==> src/rtl/pipe_hazard_ctrl_if.sv <==
// ============================================================================
// Module : pipe_hazard_ctrl_if
// Brief  : Pipeline stage status and control signals for pipe_hazard_ctrl.
// Rev    : 1.0  initial release
// ============================================================================
`timescale 1ns/1ps
`default_nettype none

interface pipe_hazard_ctrl_if;
  logic [4:0] id_rs;
  logic [4:0] id_rt;
  logic       id_uses_rt;
  logic       ex_mem_read;
  logic [4:0] ex_dest;
  logic       mem_branch_taken;
  logic       dmem_req;
  logic       dmem_ready;
  logic       pc_write;
  logic       if2id_write;
  logic       if2id_flush;
  logic       id2exe_bubble;
  logic       exe2mem_flush;
  logic       pipe_hold;
  logic       mem_timeout_err;
  logic [1:0] state;

  modport master (
    output id_rs, id_rt, id_uses_rt, ex_mem_read, ex_dest,
           mem_branch_taken, dmem_req, dmem_ready,
    input  pc_write, if2id_write, if2id_flush, id2exe_bubble,
           exe2mem_flush, pipe_hold, mem_timeout_err, state
  );

  modport slave (
    input  id_rs, id_rt, id_uses_rt, ex_mem_read, ex_dest,
           mem_branch_taken, dmem_req, dmem_ready,
    output pc_write, if2id_write, if2id_flush, id2exe_bubble,
           exe2mem_flush, pipe_hold, mem_timeout_err, state
  );
endinterface

`default_nettype wire

==> src/rtl/pipe_hazard_ctrl.sv <==
// ============================================================================
// Module : pipe_hazard_ctrl
// Brief  : Load-use / branch-flush / memory-wait sequencer for a 5-stage MIPS
//          pipeline. Optional HAZARD_PERF_EN adds saturating perf counters.
// Rev    : 1.0  initial release
// ============================================================================
`timescale 1ns/1ps
`default_nettype none

module pipe_hazard_ctrl #(
  parameter int LOAD_STALL_CYCLES = 1,
  parameter int MEM_TIMEOUT       = 255,
  parameter int CNT_W             = 16
) (
  input  wire logic         clock,
  input  wire logic         reset,
  pipe_hazard_ctrl_if.slave bus
`ifdef HAZARD_PERF_EN
  ,
  output logic [CNT_W-1:0]  perf_stall_cnt,
  output logic [CNT_W-1:0]  perf_flush_cnt,
  output logic [CNT_W-1:0]  perf_wait_cnt
`endif
);

  typedef enum logic [1:0] {
    ST_RUN        = 2'd0,
    ST_LOAD_STALL = 2'd1,
    ST_MEM_WAIT   = 2'd2,
    ST_HALT_ERR   = 2'd3
  } state_t;

  localparam logic [2:0] c_stall_init = 3'(LOAD_STALL_CYCLES - 1);
  localparam logic [8:0] c_timeout    = 9'(MEM_TIMEOUT);

  state_t     state_q, state_d;
  logic [2:0] stall_cnt_q, stall_cnt_d;
  logic [7:0] wait_cnt_q, wait_cnt_d;
  logic       resume_q, resume_d;
  logic       err_q, err_d;

  logic       w_hazard, w_mem_stall, w_ld_bubble, w_br_flush;
  logic [8:0] w_wait_inc;
  logic       w_pc_write, w_if2id_write, w_if2id_flush;
  logic       w_bubble, w_exe2mem_flush, w_pipe_hold;

  assign w_hazard = bus.ex_mem_read && (bus.ex_dest != 5'd0) &&
                    ((bus.ex_dest == bus.id_rs) ||
                     (bus.id_uses_rt && (bus.ex_dest == bus.id_rt)));
  assign w_mem_stall = bus.dmem_req && !bus.dmem_ready;
  assign w_wait_inc  = {1'b0, wait_cnt_q} + 9'd1;

  always_ff @(posedge clock or posedge reset) begin
    if (reset) begin
      state_q     <= ST_RUN;
      stall_cnt_q <= 3'd0;
      wait_cnt_q  <= 8'd0;
      resume_q    <= 1'b0;
      err_q       <= 1'b0;
    end else begin
      state_q     <= state_d;
      stall_cnt_q <= stall_cnt_d;
      wait_cnt_q  <= wait_cnt_d;
      resume_q    <= resume_d;
      err_q       <= err_d;
    end
  end

  always_comb begin
    state_d         = state_q;
    stall_cnt_d     = stall_cnt_q;
    wait_cnt_d      = wait_cnt_q;
    resume_d        = resume_q;
    err_d           = err_q;
    w_pc_write      = 1'b1;
    w_if2id_write   = 1'b1;
    w_if2id_flush   = 1'b0;
    w_bubble        = 1'b0;
    w_exe2mem_flush = 1'b0;
    w_pipe_hold     = 1'b0;
    w_ld_bubble     = 1'b0;
    w_br_flush      = 1'b0;
    case (state_q)
      ST_RUN, ST_LOAD_STALL: begin
        if (w_mem_stall) begin
          // Stall count is left untouched so a preempted load stall resumes.
          w_pipe_hold   = 1'b1;
          w_pc_write    = 1'b0;
          w_if2id_write = 1'b0;
          state_d       = ST_MEM_WAIT;
          wait_cnt_d    = 8'd1;
          resume_d      = (state_q == ST_LOAD_STALL);
        end else if (bus.mem_branch_taken) begin
          w_if2id_flush   = 1'b1;
          w_bubble        = 1'b1;
          w_exe2mem_flush = 1'b1;
          w_br_flush      = 1'b1;
          state_d         = ST_RUN;
        end else if (state_q == ST_LOAD_STALL || w_hazard) begin
          w_pc_write    = 1'b0;
          w_if2id_write = 1'b0;
          w_bubble      = 1'b1;
          w_ld_bubble   = 1'b1;
          if (state_q == ST_RUN) begin
            if (LOAD_STALL_CYCLES > 1) begin
              state_d     = ST_LOAD_STALL;
              stall_cnt_d = c_stall_init;
            end
          end else if (stall_cnt_q <= 3'd1) begin
            state_d = ST_RUN;
          end else begin
            stall_cnt_d = stall_cnt_q - 3'd1;
          end
        end
      end
      ST_MEM_WAIT: begin
        if (bus.dmem_ready) begin
          state_d    = resume_q ? ST_LOAD_STALL : ST_RUN;
          resume_d   = 1'b0;
          wait_cnt_d = 8'd0;
        end else begin
          w_pipe_hold   = 1'b1;
          w_pc_write    = 1'b0;
          w_if2id_write = 1'b0;
          if (wait_cnt_q != 8'hFF) begin
            wait_cnt_d = w_wait_inc[7:0];
          end
          if (w_wait_inc >= c_timeout) begin
            err_d   = 1'b1;
            state_d = ST_HALT_ERR;
          end
        end
      end
      default: begin
        w_pipe_hold   = 1'b1;
        w_pc_write    = 1'b0;
        w_if2id_write = 1'b0;
      end
    endcase
    // Outputs must be safe as soon as reset rises, before any clock edge.
    if (reset) begin
      w_pc_write      = 1'b0;
      w_if2id_write   = 1'b0;
      w_if2id_flush   = 1'b0;
      w_bubble        = 1'b0;
      w_exe2mem_flush = 1'b0;
      w_pipe_hold     = 1'b1;
      w_ld_bubble     = 1'b0;
      w_br_flush      = 1'b0;
    end
  end

  assign bus.pc_write        = w_pc_write;
  assign bus.if2id_write     = w_if2id_write;
  assign bus.if2id_flush     = w_if2id_flush;
  assign bus.id2exe_bubble   = w_bubble;
  assign bus.exe2mem_flush   = w_exe2mem_flush;
  assign bus.pipe_hold       = w_pipe_hold;
  assign bus.mem_timeout_err = err_q;
  assign bus.state           = state_q;

`ifdef HAZARD_PERF_EN
  logic [CNT_W-1:0] perf_stall_q, perf_flush_q, perf_wait_q;

  always_ff @(posedge clock or posedge reset) begin
    if (reset) begin
      perf_stall_q <= '0;
      perf_flush_q <= '0;
      perf_wait_q  <= '0;
    end else begin
      if (w_ld_bubble && (perf_stall_q != '1)) perf_stall_q <= perf_stall_q + 1'b1;
      if (w_br_flush && (perf_flush_q != '1))  perf_flush_q <= perf_flush_q + 1'b1;
      if ((state_q == ST_MEM_WAIT) && (perf_wait_q != '1)) perf_wait_q <= perf_wait_q + 1'b1;
    end
  end

  assign perf_stall_cnt = perf_stall_q;
  assign perf_flush_cnt = perf_flush_q;
  assign perf_wait_cnt  = perf_wait_q;
`else
  if (CNT_W < 1) begin : g_cnt_w_unused
  end
`endif

endmodule

`default_nettype wire

==> src/flat_wrapper.sv <==
// flat-port wrapper written by rule: the top's interface ports become plain ports
module pipe_hazard_ctrl_flat 
#(
  parameter int LOAD_STALL_CYCLES = 1,
  parameter int MEM_TIMEOUT       = 255,
  parameter int CNT_W             = 16
)
  (clock, reset, bus_id_rs, bus_id_rt, bus_id_uses_rt, bus_ex_mem_read, bus_ex_dest, bus_mem_branch_taken, bus_dmem_req, bus_dmem_ready, bus_pc_write, bus_if2id_write, bus_if2id_flush, bus_id2exe_bubble, bus_exe2mem_flush, bus_pipe_hold, bus_mem_timeout_err, bus_state);
  pipe_hazard_ctrl_if bus_i ();
  input  wire logic clock;
  input  wire logic reset;
  input wire logic [$bits(bus_i.id_rs)-1:0] bus_id_rs;
  input wire logic [$bits(bus_i.id_rt)-1:0] bus_id_rt;
  input wire logic [$bits(bus_i.id_uses_rt)-1:0] bus_id_uses_rt;
  input wire logic [$bits(bus_i.ex_mem_read)-1:0] bus_ex_mem_read;
  input wire logic [$bits(bus_i.ex_dest)-1:0] bus_ex_dest;
  input wire logic [$bits(bus_i.mem_branch_taken)-1:0] bus_mem_branch_taken;
  input wire logic [$bits(bus_i.dmem_req)-1:0] bus_dmem_req;
  input wire logic [$bits(bus_i.dmem_ready)-1:0] bus_dmem_ready;
  output wire logic [$bits(bus_i.pc_write)-1:0] bus_pc_write;
  output wire logic [$bits(bus_i.if2id_write)-1:0] bus_if2id_write;
  output wire logic [$bits(bus_i.if2id_flush)-1:0] bus_if2id_flush;
  output wire logic [$bits(bus_i.id2exe_bubble)-1:0] bus_id2exe_bubble;
  output wire logic [$bits(bus_i.exe2mem_flush)-1:0] bus_exe2mem_flush;
  output wire logic [$bits(bus_i.pipe_hold)-1:0] bus_pipe_hold;
  output wire logic [$bits(bus_i.mem_timeout_err)-1:0] bus_mem_timeout_err;
  output wire logic [$bits(bus_i.state)-1:0] bus_state;
  assign bus_i.id_rs = bus_id_rs;
  assign bus_i.id_rt = bus_id_rt;
  assign bus_i.id_uses_rt = bus_id_uses_rt;
  assign bus_i.ex_mem_read = bus_ex_mem_read;
  assign bus_i.ex_dest = bus_ex_dest;
  assign bus_i.mem_branch_taken = bus_mem_branch_taken;
  assign bus_i.dmem_req = bus_dmem_req;
  assign bus_i.dmem_ready = bus_dmem_ready;
  assign bus_pc_write = bus_i.pc_write;
  assign bus_if2id_write = bus_i.if2id_write;
  assign bus_if2id_flush = bus_i.if2id_flush;
  assign bus_id2exe_bubble = bus_i.id2exe_bubble;
  assign bus_exe2mem_flush = bus_i.exe2mem_flush;
  assign bus_pipe_hold = bus_i.pipe_hold;
  assign bus_mem_timeout_err = bus_i.mem_timeout_err;
  assign bus_state = bus_i.state;
  pipe_hazard_ctrl #(.LOAD_STALL_CYCLES(LOAD_STALL_CYCLES), .MEM_TIMEOUT(MEM_TIMEOUT), .CNT_W(CNT_W)) u_core (.clock(clock), .reset(reset), .bus(bus_i));
endmodule
==> config.mk <==
export PLATFORM = ihp-sg13g2
export DESIGN_NAME = pipe_hazard_ctrl_flat
export DESIGN_NICKNAME = d
export VERILOG_FILES = /design/src/rtl/pipe_hazard_ctrl_if.sv /design/src/rtl/pipe_hazard_ctrl.sv /design/src/flat_wrapper.sv
export SDC_FILE = /design/constraint.sdc
export NUM_CORES = 1
export LEC_CHECK = 0
export BUFFER_PORTS_ARGS = -buffer_cell sg13g2_buf_2
export CORE_MARGIN = 25
export CORE_UTILIZATION = 40
export DETAILED_ROUTE_END_ITERATION = 7
export SLEW_MARGIN = 20
export SYNTH_ARGS = -nofsm -noshare
export SYNTH_HDL_FRONTEND = slang
export SYNTH_SLANG_ARGS = --single-unit
==> constraint.sdc <==
create_clock -name clock -period 1.4 [get_ports clock]
set_clock_uncertainty 0.05 [all_clocks]
set_input_delay 0.14 -clock clock [delete_from_list [all_inputs] [get_ports clock]]
set_output_delay 0.14 -clock clock [all_outputs]
set_load 0.03 [all_outputs]
After elaboration in Yosys (flattened, before gate mapping)
Index checks and enable logic that the tools add are counted.
{"block": "totals", "reg_bits": 15, "output_inout_bits": 9, "wordCells": 77}
{"block": "op_classes", "addsub": 2, "magnitude_cmp": 2, "n_eq_ne": 12, "n_mux": 35, "bitwise_logic": 5, "n_reduce_logical": 16}
{"cell": "$mux 8", "count": 3}
{"cell": "$mux 1", "count": 20}
{"cell": "$pmux 8 s2", "count": 1}
{"cell": "$mux 2", "count": 7}
{"cell": "$eq 5x5->1", "count": 2}
{"cell": "$add 8x1->9 const B", "count": 1}
{"cell": "$ge 9x8->1 const B", "count": 1}
{"cell": "$reduce_and 3->1", "count": 3}
{"cell": "$ne 4x2->1 const B", "count": 2}
{"cell": "$ne 8x8->1 const B", "count": 1}
{"cell": "$ne 3x2->1 const B", "count": 2}
{"cell": "$pmux 1 s2", "count": 3}
{"cell": "$reduce_and 6->1", "count": 1}
{"cell": "$not 1->1", "count": 5}
{"cell": "$reduce_and 5->1", "count": 1}
{"cell": "$reduce_bool 5->1", "count": 1}
{"cell": "$logic_and 1x1->1", "count": 4}
{"cell": "$ne 4x3->1 const B", "count": 1}
{"cell": "$pmux 2 s2", "count": 1}
{"cell": "$le 3x1->1 const B", "count": 1}
{"cell": "$sub 3x1->3 const B", "count": 1}
{"cell": "$eq 2x1->1 const B", "count": 1}
{"cell": "$eq 2x2->1 const B", "count": 1}
{"cell": "$logic_not 2->1", "count": 1}
{"cell": "other kinds (6)", "count": 7}

Longest topological paths before layout
Gate-level depths: netlist of the first run.
{"block": "logic_depth", "ltp_word": 10, "mapped_depth": 6, "ltp_nobuf": 5}

Worst setup path before layout of the first run
Ideal clock, no wire load.
{"block": "synth_timing", "path_kind": "register to output", "start": "register u_core.state_q[0] (netlist: u_core.bus.state[0])", "end": "output bus_pc_write", "arrival_time_ns": 1.122, "path_slack_ns": 0.088, "path_stages_with_launch": 7, "path_cell_list": "dfrbpq_1 -> nand2b_1 -> a221oi_1 -> and2_1 -> o21ai_1 -> nand3_1 -> buf_1"}
{"block": "synth_between", "elab_chain_len": 7, "elab_cells_between_ends": 10}
{"element": "start: declaration", "line_no": "pipe_hazard_ctrl.sv:36", "source": "state_t state_q, state_d;"}
{"element": "start signal: assignment", "line_no": "pipe_hazard_ctrl.sv:61", "source": "state_q <= state_d;"}
{"element": "$eq 2x1->1"}
{"element": "$logic_or 1x1->1", "line_no": "pipe_hazard_ctrl.sv:99", "source": "end else if (state_q == ST_LOAD_STALL || w_hazard) begin"}
{"element": "$mux 1 (3 in a row)"}
{"element": "$pmux 1 s2 (*)"}
{"element": "$mux 1 (*)"}
{"element": "end: declaration", "line_no": "flat_wrapper.sv:20", "source": "output wire logic [$bits(bus_i.pc_write)-1:0] bus_pc_write;"}
Mark *: on every way between the ends. The rest lies on a longest branch, timed or not.

Worst setup path after layout of the first run
{"block": "layout_timing", "start": "register u_core.state_q[0] (netlist: u_core.bus.state[0])", "end": "output bus_pc_write"}
{"block": "layout_between", "elab_chain_len": 7, "elab_cells_between_ends": 10}
{"element": "$eq 2x1->1", "line_no": "pipe_hazard_ctrl.sv:83, pipe_hazard_ctrl.sv:99"}
{"element": "$logic_or 1x1->1", "line_no": "pipe_hazard_ctrl.sv:99"}
{"element": "$mux 1", "line_no": "pipe_hazard_ctrl.sv:99"}
{"element": "$mux 1", "line_no": "pipe_hazard_ctrl.sv:93", "source": "end else if (bus.mem_branch_taken) begin"}
{"element": "$mux 1", "line_no": "pipe_hazard_ctrl.sv:85", "source": "if (w_mem_stall) begin"}
{"element": "$pmux 1 s2 (*)", "line_no": "pipe_hazard_ctrl.sv:83", "source": "case (state_q)"}
{"element": "$mux 1 (*)", "line_no": "pipe_hazard_ctrl.sv:141", "source": "if (reset) begin"}
Marked as above.

==> summary.txt, run 1 <==
Synthesis
  • Compound-cell area share of the yosys netlist: 0.171
  • Largest family of logic cells by synthesized area: simple AND/OR/NAND/NOR gates
  • Top cell type's share of synthesized area: 0.414
  • Post-Syn Instances: 122
  • Synth area leaders: dfrbpq_1 41%, o21ai_1 9.2%, xor2_1 7.4%
  • Syn avg cell area: 14.6 um^2
  • Yosys warns: 1
  • Syn nets: 144
  • Post-synthesis simple-gate area fraction: 0.271
  • Mux share of post-synthesis cell area: 0
  • Synth cell types: 30
  • Syn Std Cell Area: 0.00178 mm^2
  • Xor/xnor share of the synthesized area: 0.0981
  • Flops & latches, synth: 15
  • Seq/Total Area, Yosys: 0.414
  • Area leader, netlist: dfrbpq_1

GRT
  • All-Layer GR Usage: 0.0403
  • Gr ovfl total: 0
  • Number of global-route vias before repair: 965
  • First-pass GRT wire length: 6080 um
  • Largest net degree at the start of global routing: 9
  • Initial antenna violation count: 0

Final layout
  • Final nets: 185
  • Fillers: 261
  • Area of the multi-input gates: 958 um^2
  • Reg area: 737 um^2
  • Most common cell after layout, fill and taps aside: buf_2
  • Commonest non-fill, non-tap cells in the layout: 35 x buf_2, 18 x o21ai_1, 14 x dfrbpq_1, 10 x nand2_1
  • P&R area growth vs syn: 19.0%
  • Utilization of the core after routing: 0.500
  • Post-Layout Inst Area: 0.00211 mm^2
  • Diodes inserted: 0
  • Share of layout cells above drive strength 1: 0.253

Routing
  • Post-route ant nets: 0
  • Metal3 WL post-DR: 1650 um
  • Via/cell ratio: 5.83
  • First drt pass iteration count: 4
  • Wire length on Metal4: 105 um
  • Total number of vias: 945
  • Drt first-iter violations: 110
  • Routed WL: 3780 um
  • Metal2 WL: 2020 um
  • Wirelength per Cell: 23.3 um
  • Residual DRC: 0

Timing
  • # setup viols final: 0
  • Worst slew pin tran: 0.234 ns
  • Setup WS post-layout: 0.0899 ns
  • Final hold viol count: 0
  • Fmax: 763 MHz
  • Rel. slew slack: 0.907
  • Hold_ws: 0.164 ns
  • TNS Setup: 0 ns
  • Final Cycle Share: 0.936
  • Slew Limit Fails: 0
  • RSZ-0062 raised after global routing: yes
  • Max-fanout violation count: 0
  • Min cycle time layout: 1.31 ns

Worst hold path
  • Worst Hold End: u_core.bus.state[0]
  • Worst Hold Class: input port to flop
  • WHS Path Cells: 4
  • Worst hold start: bus_mem_branch_taken

Place
  • Post-place instance area: 0.00205 mm^2
  • Post-DP HPWL: 3100 um
  • Port Buffers: 30
  • GPL Wtd Cong: 0.537
  • Post-Place Worst Slack: 0.217 ns

Setup path
  • CP endpoint kind: output pin
  • CP arrival: 1.12 ns
  • Setup CP Type: flop to output pin
  • Worst reg2reg path depth: 5
  • Critical R2R Capture: u_core.wait_cnt_q[2]
  • CP Max Fanout: 5
  • CP Launch Type: flop
  • Required @ worst endpoint: 1.21 ns
  • Reg-to-reg slack, setup: 0.30 ns
  • Critical R2R Launch: u_core.wait_cnt_q[4]

Die
  • Tap cells: 0
  • Die width: 117 um
  • Die Area: 0.0136 mm^2
  • FP Rows: 17
  • Core region area: 0.00423 mm^2
  • Initial Utilization: 0.420
  • Number of placed I/O pins: 31
  • Die Y: 117 um

Clocking
  • CTS Buf Count: 5
  • Clock transition at path regs: 0.05 ns
  • Clock Latency Late Sink: 0.19 ns
  • CTS Root Buffer Type: buf_2
  • CTS tree: built
  • Num Clock Sinks: 15
  • H-tree Lvls: 2
  • Clk buf depth: 2

Pwr
  • Pleak: 0.139 uW
  • Pwr dens: 497 mW/mm^2
  • Maximum VDD drop: 7.58 mV

Job
  • Max-Cap Viols: 0

Outcome
  • Outcome: finished clean
==> worst max-delay path by stage <==
stage / startpoint / endpoint
final: u_core.bus.state[0] / bus_pc_write
after global routing: u_core.bus.state[0] / bus_pc_write
after CTS: u_core.bus.state[0] / bus_pc_write
after detailed placement: bus_ex_dest[4] / bus_pc_write
after global placement: bus_ex_dest[4] / bus_id2exe_bubble
after floorplan: u_core.bus.state[0] / bus_pc_write
==> sequential cells by signal (all words and copies together) (netlist names) <==
register and cells:
u_core.bus.mem_timeout_err 1, u_core.bus.state 2, u_core.wait_cnt_q 8, u_core.stall_cnt_q 3, u_core.resume_q 1
==> synth_stat cells <==
cell / number
o21ai_1: 18
dfrbpq_1: 15
nand2_1: 10
nor2_1: 9
xor2_1: 9
a21oi_1: 7
inv_1: 7
and2_1: 6
nand3_1: 6
nor3_1: 5
nand2b_1: 3
xnor2_1: 3
a21o_1: 2
a22oi_1: 2
and3_1: 2
buf_1: 2
nor2b_1: 2
or2_1: 2
a21oi_2: 1
a221oi_1: 1
buf_8: 1
inv_2: 1
nand2_2: 1
nand2b_2: 1
nand3b_1: 1
nand4_1: 1
nor2b_2: 1
nor4_1: 1
or3_1: 1
or4_1: 1
==> where the power goes <==
| group | internal (uW) | switching (uW) |
|---|---|---|
| combinational | 80.1 | 107 |
| clock | 72.7 | 100 |
| sequential | 661 | 28.4 |
| total | 814 | 236 |
==> timing repair <==
action / in CTS / in global routing
setup buffers: 0 / 2
hold buffers: 0 / 0
gates resized for setup: 0 / 1
endpoints found under the setup margin: 0 / 2
==> cell type report <==
cell class                      count  share of cell area
Multi-Input combinational cell     96               0.453
Sequential cell                    15               0.348
Timing Repair Buffer               37               0.153
Clock buffer                        5              0.0215
Inverter                            8              0.0215
Clock inverter                      1             0.00258
==> kinds of logic (layout without fill, tap and decap cells) <==
group / count (synthesis) / in the layout
AO/OA/AOI/OAI: 31 / 31
AND/OR/NAND/NOR: 53 / 53
flip-flops: 15 / 15
XOR/XNOR: 12 / 12
buffers and inverters: 11 / 51
==> per-layer routing <==
layer,share of wire,vias up,global-route usage
Metal2,0.53,417,0.102
Metal3,0.44,21,0.0632
Metal1,-,507,-
Metal5,0,-,0
Metal4,0.028,0,0
==> critical path, stage by stage, from the launching register on <==
cell and delay, ns:
dfrbpq_2 0.21, nand2b_1 0.10, a221oi_1 0.24, and2_1 0.14, o21ai_1 0.05, nand3_1 0.06
buf_2 0.13
==> metrics by stage <==
| step | std cells | total power (uW) |
|---|---|---|
| floorplan | 122 | 819 |
| global placement | 154 | 879 |
| detailed placement | 154 | 885 |
| CTS | 160 | 1060 |
| global route | 162 | 1100 |
| finish | 162 | 1050 |
No activity file was read; power rests on OpenSTA's default activity.
==> run 2: changes to the inputs <==
- CAP_MARGIN: default -> 20
- CORE_AREA: default -> 25 25 88 91
- CORE_MARGIN: 25 -> default
- CORE_UTILIZATION: 40 -> default
- DIE_AREA: default -> 0 0 113 116
- PLACE_DENSITY: default -> 0.71
==> summary.txt, run 2 (synthesis gave the netlist of run 1 again) <==
Final layout
  • Commonest non-fill, non-tap cells in the layout: 35 x buf_2, 18 x o21ai_1, 15 x dfrbpq_1, 10 x nand2_1
  • P&R area growth vs syn: 18.5%
  • Fillers: 241
  • Max reg flops: 8
  • Top reg by flops: u_core.wait_cnt_q
  • Most common cell after layout, fill and taps aside: buf_2
  • Share of layout cells above drive strength 1: 0.248
  • Diodes inserted: 0
  • Final nets: 184
  • Fin cells: 161

Worst hold path
  • WHS Path Cells: 4
  • Worst Hold End: u_core.bus.state[0]
  • Worst hold start: bus_mem_branch_taken
  • Worst Hold Class: input port to flop

Routing
  • Wirelength per Cell: 24.2 um
  • First drt pass iteration count: 6
  • Residual DRC: 0
  • Post-route ant nets: 0
  • Routed WL: 3900 um
  • Drt first-iter violations: 73
  • Total number of vias: 959
  • Via/cell ratio: 5.96

Setup path
  • Required @ worst endpoint: 1.21 ns
  • CP endpoint kind: output pin
  • Critical path buffers and inverters: 1
  • Worst reg2reg path depth: 5
  • Critical R2R Launch: u_core.wait_cnt_q[4]
  • CP peak stage delay: 0.21 ns
  • Critical R2R Capture: u_core.wait_cnt_q[2]
  • Setup CP Type: flop to output pin
  • CP Max Fanout: 3
  • Slowest CP cell: a221oi_1
  • CP arrival: 1.05 ns
  • Worst path cell trace: nand2b_1 > a221oi_1 > and2_1 > o21ai_1 > nand3_1 > buf_2
  • CP delay by family, top: simple AND/OR/NAND/NOR gates
  • CP Launch Type: flop
  • Reg-to-reg slack, setup: 0.31 ns

Timing
  • Max-fanout violation count: 0
  • Setup WS post-layout: 0.162 ns
  • # setup viols final: 0
  • TNS Setup: 0 ns
  • Min cycle time layout: 1.24 ns
  • RSZ-0062 raised after global routing: no
  • Final hold viol count: 0
  • Final Cycle Share: 0.884
  • Fmax: 808 MHz
  • Worst slew pin tran: 0.243 ns
  • Rel. slew slack: 0.903
  • Slew Limit Fails: 0

Place
  • Post-DP HPWL: 3220 um
  • Post-Place Worst Slack: 0.184 ns
  • Dpl cells: 154
  • GPL Wtd Cong: 0.533
  • Port Buffers: 30

Clocking
  • CTS Buf Count: 5
  • H-tree Lvls: 2
  • Clk buf depth: 2
  • Clock transition at path regs: 0.04 ns
  • CTS tree: built
  • Num Clock Sinks: 15
  • CTS Root Buffer Type: buf_2
  • Clock Latency Late Sink: 0.18 ns
  • CTS Hold Bufs: 0

Die
  • Core region area: 0.00401 mm^2
  • Number of placed I/O pins: 31
  • Tap cells: 0
  • Die Area: 0.0131 mm^2
  • Die Y: 116 um
  • FP Rows: 17
  • Die width: 113 um
  • Initial Utilization: 0.443

Pwr
  • Switching Fraction: 0.221
  • Maximum VDD drop: 2.51 mV
  • Pleak: 0.127 uW
  • Combinational Power Share: 0.180
  • Pwr Total: 1040 uW
  • P_sw: 231 uW
  • Pwr dens: 496 mW/mm^2
  • Sequential power share: 0.660
  • Internal Power: 813 uW
  • Clock power share: 0.160

GRT
  • First-pass GRT wire length: 6020 um
  • Number of global-route vias before repair: 934
  • All-Layer GR Usage: 0.0425
  • Gr ovfl total: 0
  • Initial antenna violation count: 0
  • Largest net degree at the start of global routing: 9

Job
  • Max-Cap Viols: 0

Outcome
  • Outcome: finished clean
==> run 2: changes by cell type in the layout (fill, tap and decap cells not counted), sizes merged <==
cell,change
buf,-1
==> run 2: worst max-delay path by stage <==
stage	slack (ns)	to	from	cells after the start
4_1_cts	0.11	bus_if2id_write	u_core.bus.state[0]	6
3_3_place_gp	0.24	bus_pc_write	bus_dmem_ready	7
5_1_grt	0.04	bus_if2id_write	u_core.bus.state[0]	6
2_1_floorplan	0.09	bus_pc_write	u_core.bus.state[0]	6
6_report	0.16	bus_pc_write	u_core.bus.state[0]	6
3_5_place_dp	0.18	bus_id2exe_bubble	bus_ex_dest[2]	7
==> run 2: per-stage QoR <==
step	util	cell area, um^2	hold slack [ns]
final	0.525	2100	0.166
after global routing	0.525	2100	0.162
after CTS	0.523	2100	0.164
after detailed placement	0.510	2050	0.223
after global placement	0.510	2050	0.219
after floorplan	-	1780	0.209
==> run 2: power by group through the flow <==
stage	Combinational [uW]	Sequential, uW	Clock (uW)
5_1_grt	208	694	196
3_3_place_gp	182	696	0
2_1_floorplan	125	694	0
3_5_place_dp	187	698	0
4_1_cts	188	690	171
6_report	188	690	167
==> run 2: area by class of cell <==
cell class / count / area [um^2] / area share
inverters: 8 / 45.4 / 0.0216
clock inverters: 1 / 5.44 / 0.00259
flip-flops and latches: 15 / 735 / 0.349
repair buffers: 36 / 316 / 0.150
clock buffers: 5 / 45.4 / 0.0216
multi-input cells: 96 / 958 / 0.455
==> run 2: what timing repair did <==
action | in CTS | in global routing
gates resized for setup | 0 | 0
endpoints found under the setup margin | 0 | 2
hold endpoints to repair | 0 | 0
setup buffers | 0 | 1
==> run 2: metal layers <==
| metal | vias up | global-route usage | wire (um) |
|---|---|---|---|
| Metal1 | 505 | - | - |
| Metal2 | 440 | 0.0995 | 2000 |
| Metal3 | 14 | 0.0728 | 1850 |
| Metal4 | 0 | 0 | 52 |
| Metal5 | - | 0 | 0 |
==> run 2: worst register-to-register path, delay by kind of cell (launching register included) <==
kind	cells	stage delay, ns
AND/OR/NAND/NOR	2	0.33
flip-flops	1	0.23
AO/OA/AOI/OAI	3	0.36
==> run 3: changes to the inputs <==
- CTS_BUF_LIST: default -> sg13g2_buf_4 sg13g2_buf_8
==> summary.txt, run 3 (synthesis gave the netlist of run 1 again) <==
Place
  • Port Buffers: 30
  • Post-Place Worst Slack: 0.184 ns
  • Dpl cells: 154
  • Post-place instance area: 0.00205 mm^2
  • Post-DP HPWL: 3220 um
  • GPL Wtd Cong: 0.533

Timing
  • Rel. slew slack: 0.895
  • TNS Setup: 0 ns
  • Slew Limit Fails: 0
  • Hold_ws: 0.167 ns
  • Final Cycle Share: 0.924
  • Max-fanout violation count: 0
  • Min cycle time layout: 1.29 ns
  • Final hold viol count: 0
  • Worst slew pin tran: 0.262 ns
  • Fmax: 773 MHz
  • Setup WS post-layout: 0.106 ns
  • RSZ-0062 raised after global routing: no
  • # setup viols final: 0

Clocking
  • Post-cts sizing count: 0
  • CTS Root Buffer Type: buf_4
  • Clk buf depth: 2
  • Num Clock Sinks: 15
  • CTS Hold Bufs: 0
  • CTS Buf Count: 5
  • Setup Fix Bufs, Post-CTS: 0
  • Clock transition at path regs: 0.03 ns
  • H-tree Lvls: 2
  • Clock Latency Late Sink: 0.18 ns
  • CTS tree: built

Setup path
  • Slowest CP cell: a221oi_1
  • Critical path buffers and inverters: 1
  • CP Max Fanout: 4
  • CP Launch Type: flop
  • CP arrival: 1.10 ns
  • Required @ worst endpoint: 1.21 ns
  • Worst path cell trace: nand2b_1 > a221oi_1 > and2_1 > o21ai_1 > nand3_1 > buf_2
  • CP delay by family, top: simple AND/OR/NAND/NOR gates
  • Setup CP Type: flop to output pin
  • CP peak stage delay: 0.25 ns
  • CP endpoint kind: output pin
  • Reg-to-reg slack, setup: 0.32 ns

Job
  • Max-Cap Viols: 0

Final layout
  • Commonest non-fill, non-tap cells in the layout: 30 x buf_2, 18 x o21ai_1, 15 x dfrbpq_1, 10 x nand2_1
  • Most common cell after layout, fill and taps aside: buf_2
  • Post-Layout Inst Area: 0.00212 mm^2
  • Fin cells: 160
  • Area of the multi-input gates: 958 um^2
  • Final nets: 183
  • Share of layout cells above drive strength 1: 0.250
  • P&R area growth vs syn: 19.6%
  • Max reg flops: 8
  • Top reg by flops: u_core.wait_cnt_q
  • Reg area: 735 um^2
  • Fillers: 240
  • Diodes inserted: 0

Die
  • Die Area: 0.0131 mm^2
  • Core region area: 0.00401 mm^2
  • Initial Utilization: 0.443
  • Number of placed I/O pins: 31
  • Die width: 113 um
  • Tap cells: 0
  • Die Y: 116 um
  • FP Rows: 17

Routing
  • Post-route ant nets: 0
  • Drt first-iter violations: 58
  • Via/cell ratio: 5.95
  • Wirelength per Cell: 24.3 um
  • Routed WL: 3890 um
  • First drt pass iteration count: 4
  • Residual DRC: 0
  • Total number of vias: 952

GRT
  • All-Layer GR Usage: 0.0424
  • Gr ovfl total: 0
  • Initial antenna violation count: 0
  • Number of global-route vias before repair: 933
  • Largest net degree at the start of global routing: 9
  • First-pass GRT wire length: 6040 um

Pwr
  • Maximum VDD drop: 1.95 mV
  • Switching Fraction: 0.212
  • P_sw: 235 uW
  • Combinational Power Share: 0.169
  • Internal Power: 875 uW
  • Sequential power share: 0.624
  • Clock power share: 0.208
  • Pleak: 0.127 uW
  • Pwr dens: 523 mW/mm^2

Worst hold path
  • Worst Hold Class: input port to flop

Outcome
  • Outcome: finished clean
run 3: changes by cell type in the layout (fill, tap and decap cells not counted), sizes merged:
cell,previous run,this run
buf,41,40
run 3: final timing paths:
check	from	to	cells past startpoint
max	u_core.bus.state[0]	bus_pc_write	6
min reg2reg	u_core.stall_cnt_q[0]	u_core.stall_cnt_q[0]	1
max reg2reg	u_core.wait_cnt_q[4]	u_core.wait_cnt_q[2]	5
min	bus_mem_branch_taken	u_core.bus.state[0]	4
max in group asynchronous	reset	u_core.wait_cnt_q[0]	3
min in group asynchronous	reset	u_core.wait_cnt_q[7]	2
run 3: layout make-up:
type                            count  share of cell area
Multi-Input combinational cell     96               0.451
Sequential cell                    15               0.346
Timing Repair Buffer               35               0.145
Clock buffer                        5              0.0342
Inverter                            8              0.0213
Clock inverter                      1             0.00256
run 3: power groups by stage:
stage	clock network (uW)	registers, uW	logic [uW]
after detailed placement	0	698	187
after floorplan	0	694	125
after global placement	0	696	182
after global routing	259	699	207
after CTS	236	693	188
final	231	692	187
run 3: metal layers:
| metal | vias to the layer above | wire [um] | track usage | part of all wire |
|---|---|---|---|---|
| Metal1 | 505 | - | - | - |
| Metal2 | 435 | 1990 | 0.0999 | 0.51 |
| Metal3 | 12 | 1850 | 0.0722 | 0.48 |
| Metal4 | 0 | 49 | 0 | 0.013 |
| Metal5 | - | 0 | 0 | 0 |
run 3: worst reg2reg max path: stages, from the launching register on:
cell      delay [ns]
dfrbpq_1        0.22
nand4_1         0.15
or3_1           0.18
a21oi_2         0.15
a21o_1          0.11
a21o_1          0.10
run 3: through the flow:
step                      power [uW]   util
after CTS                       1120  0.530
after global routing            1160  0.530
after floorplan                  819      -
after detailed placement         885  0.510
after global placement           879  0.510
final                           1110  0.530
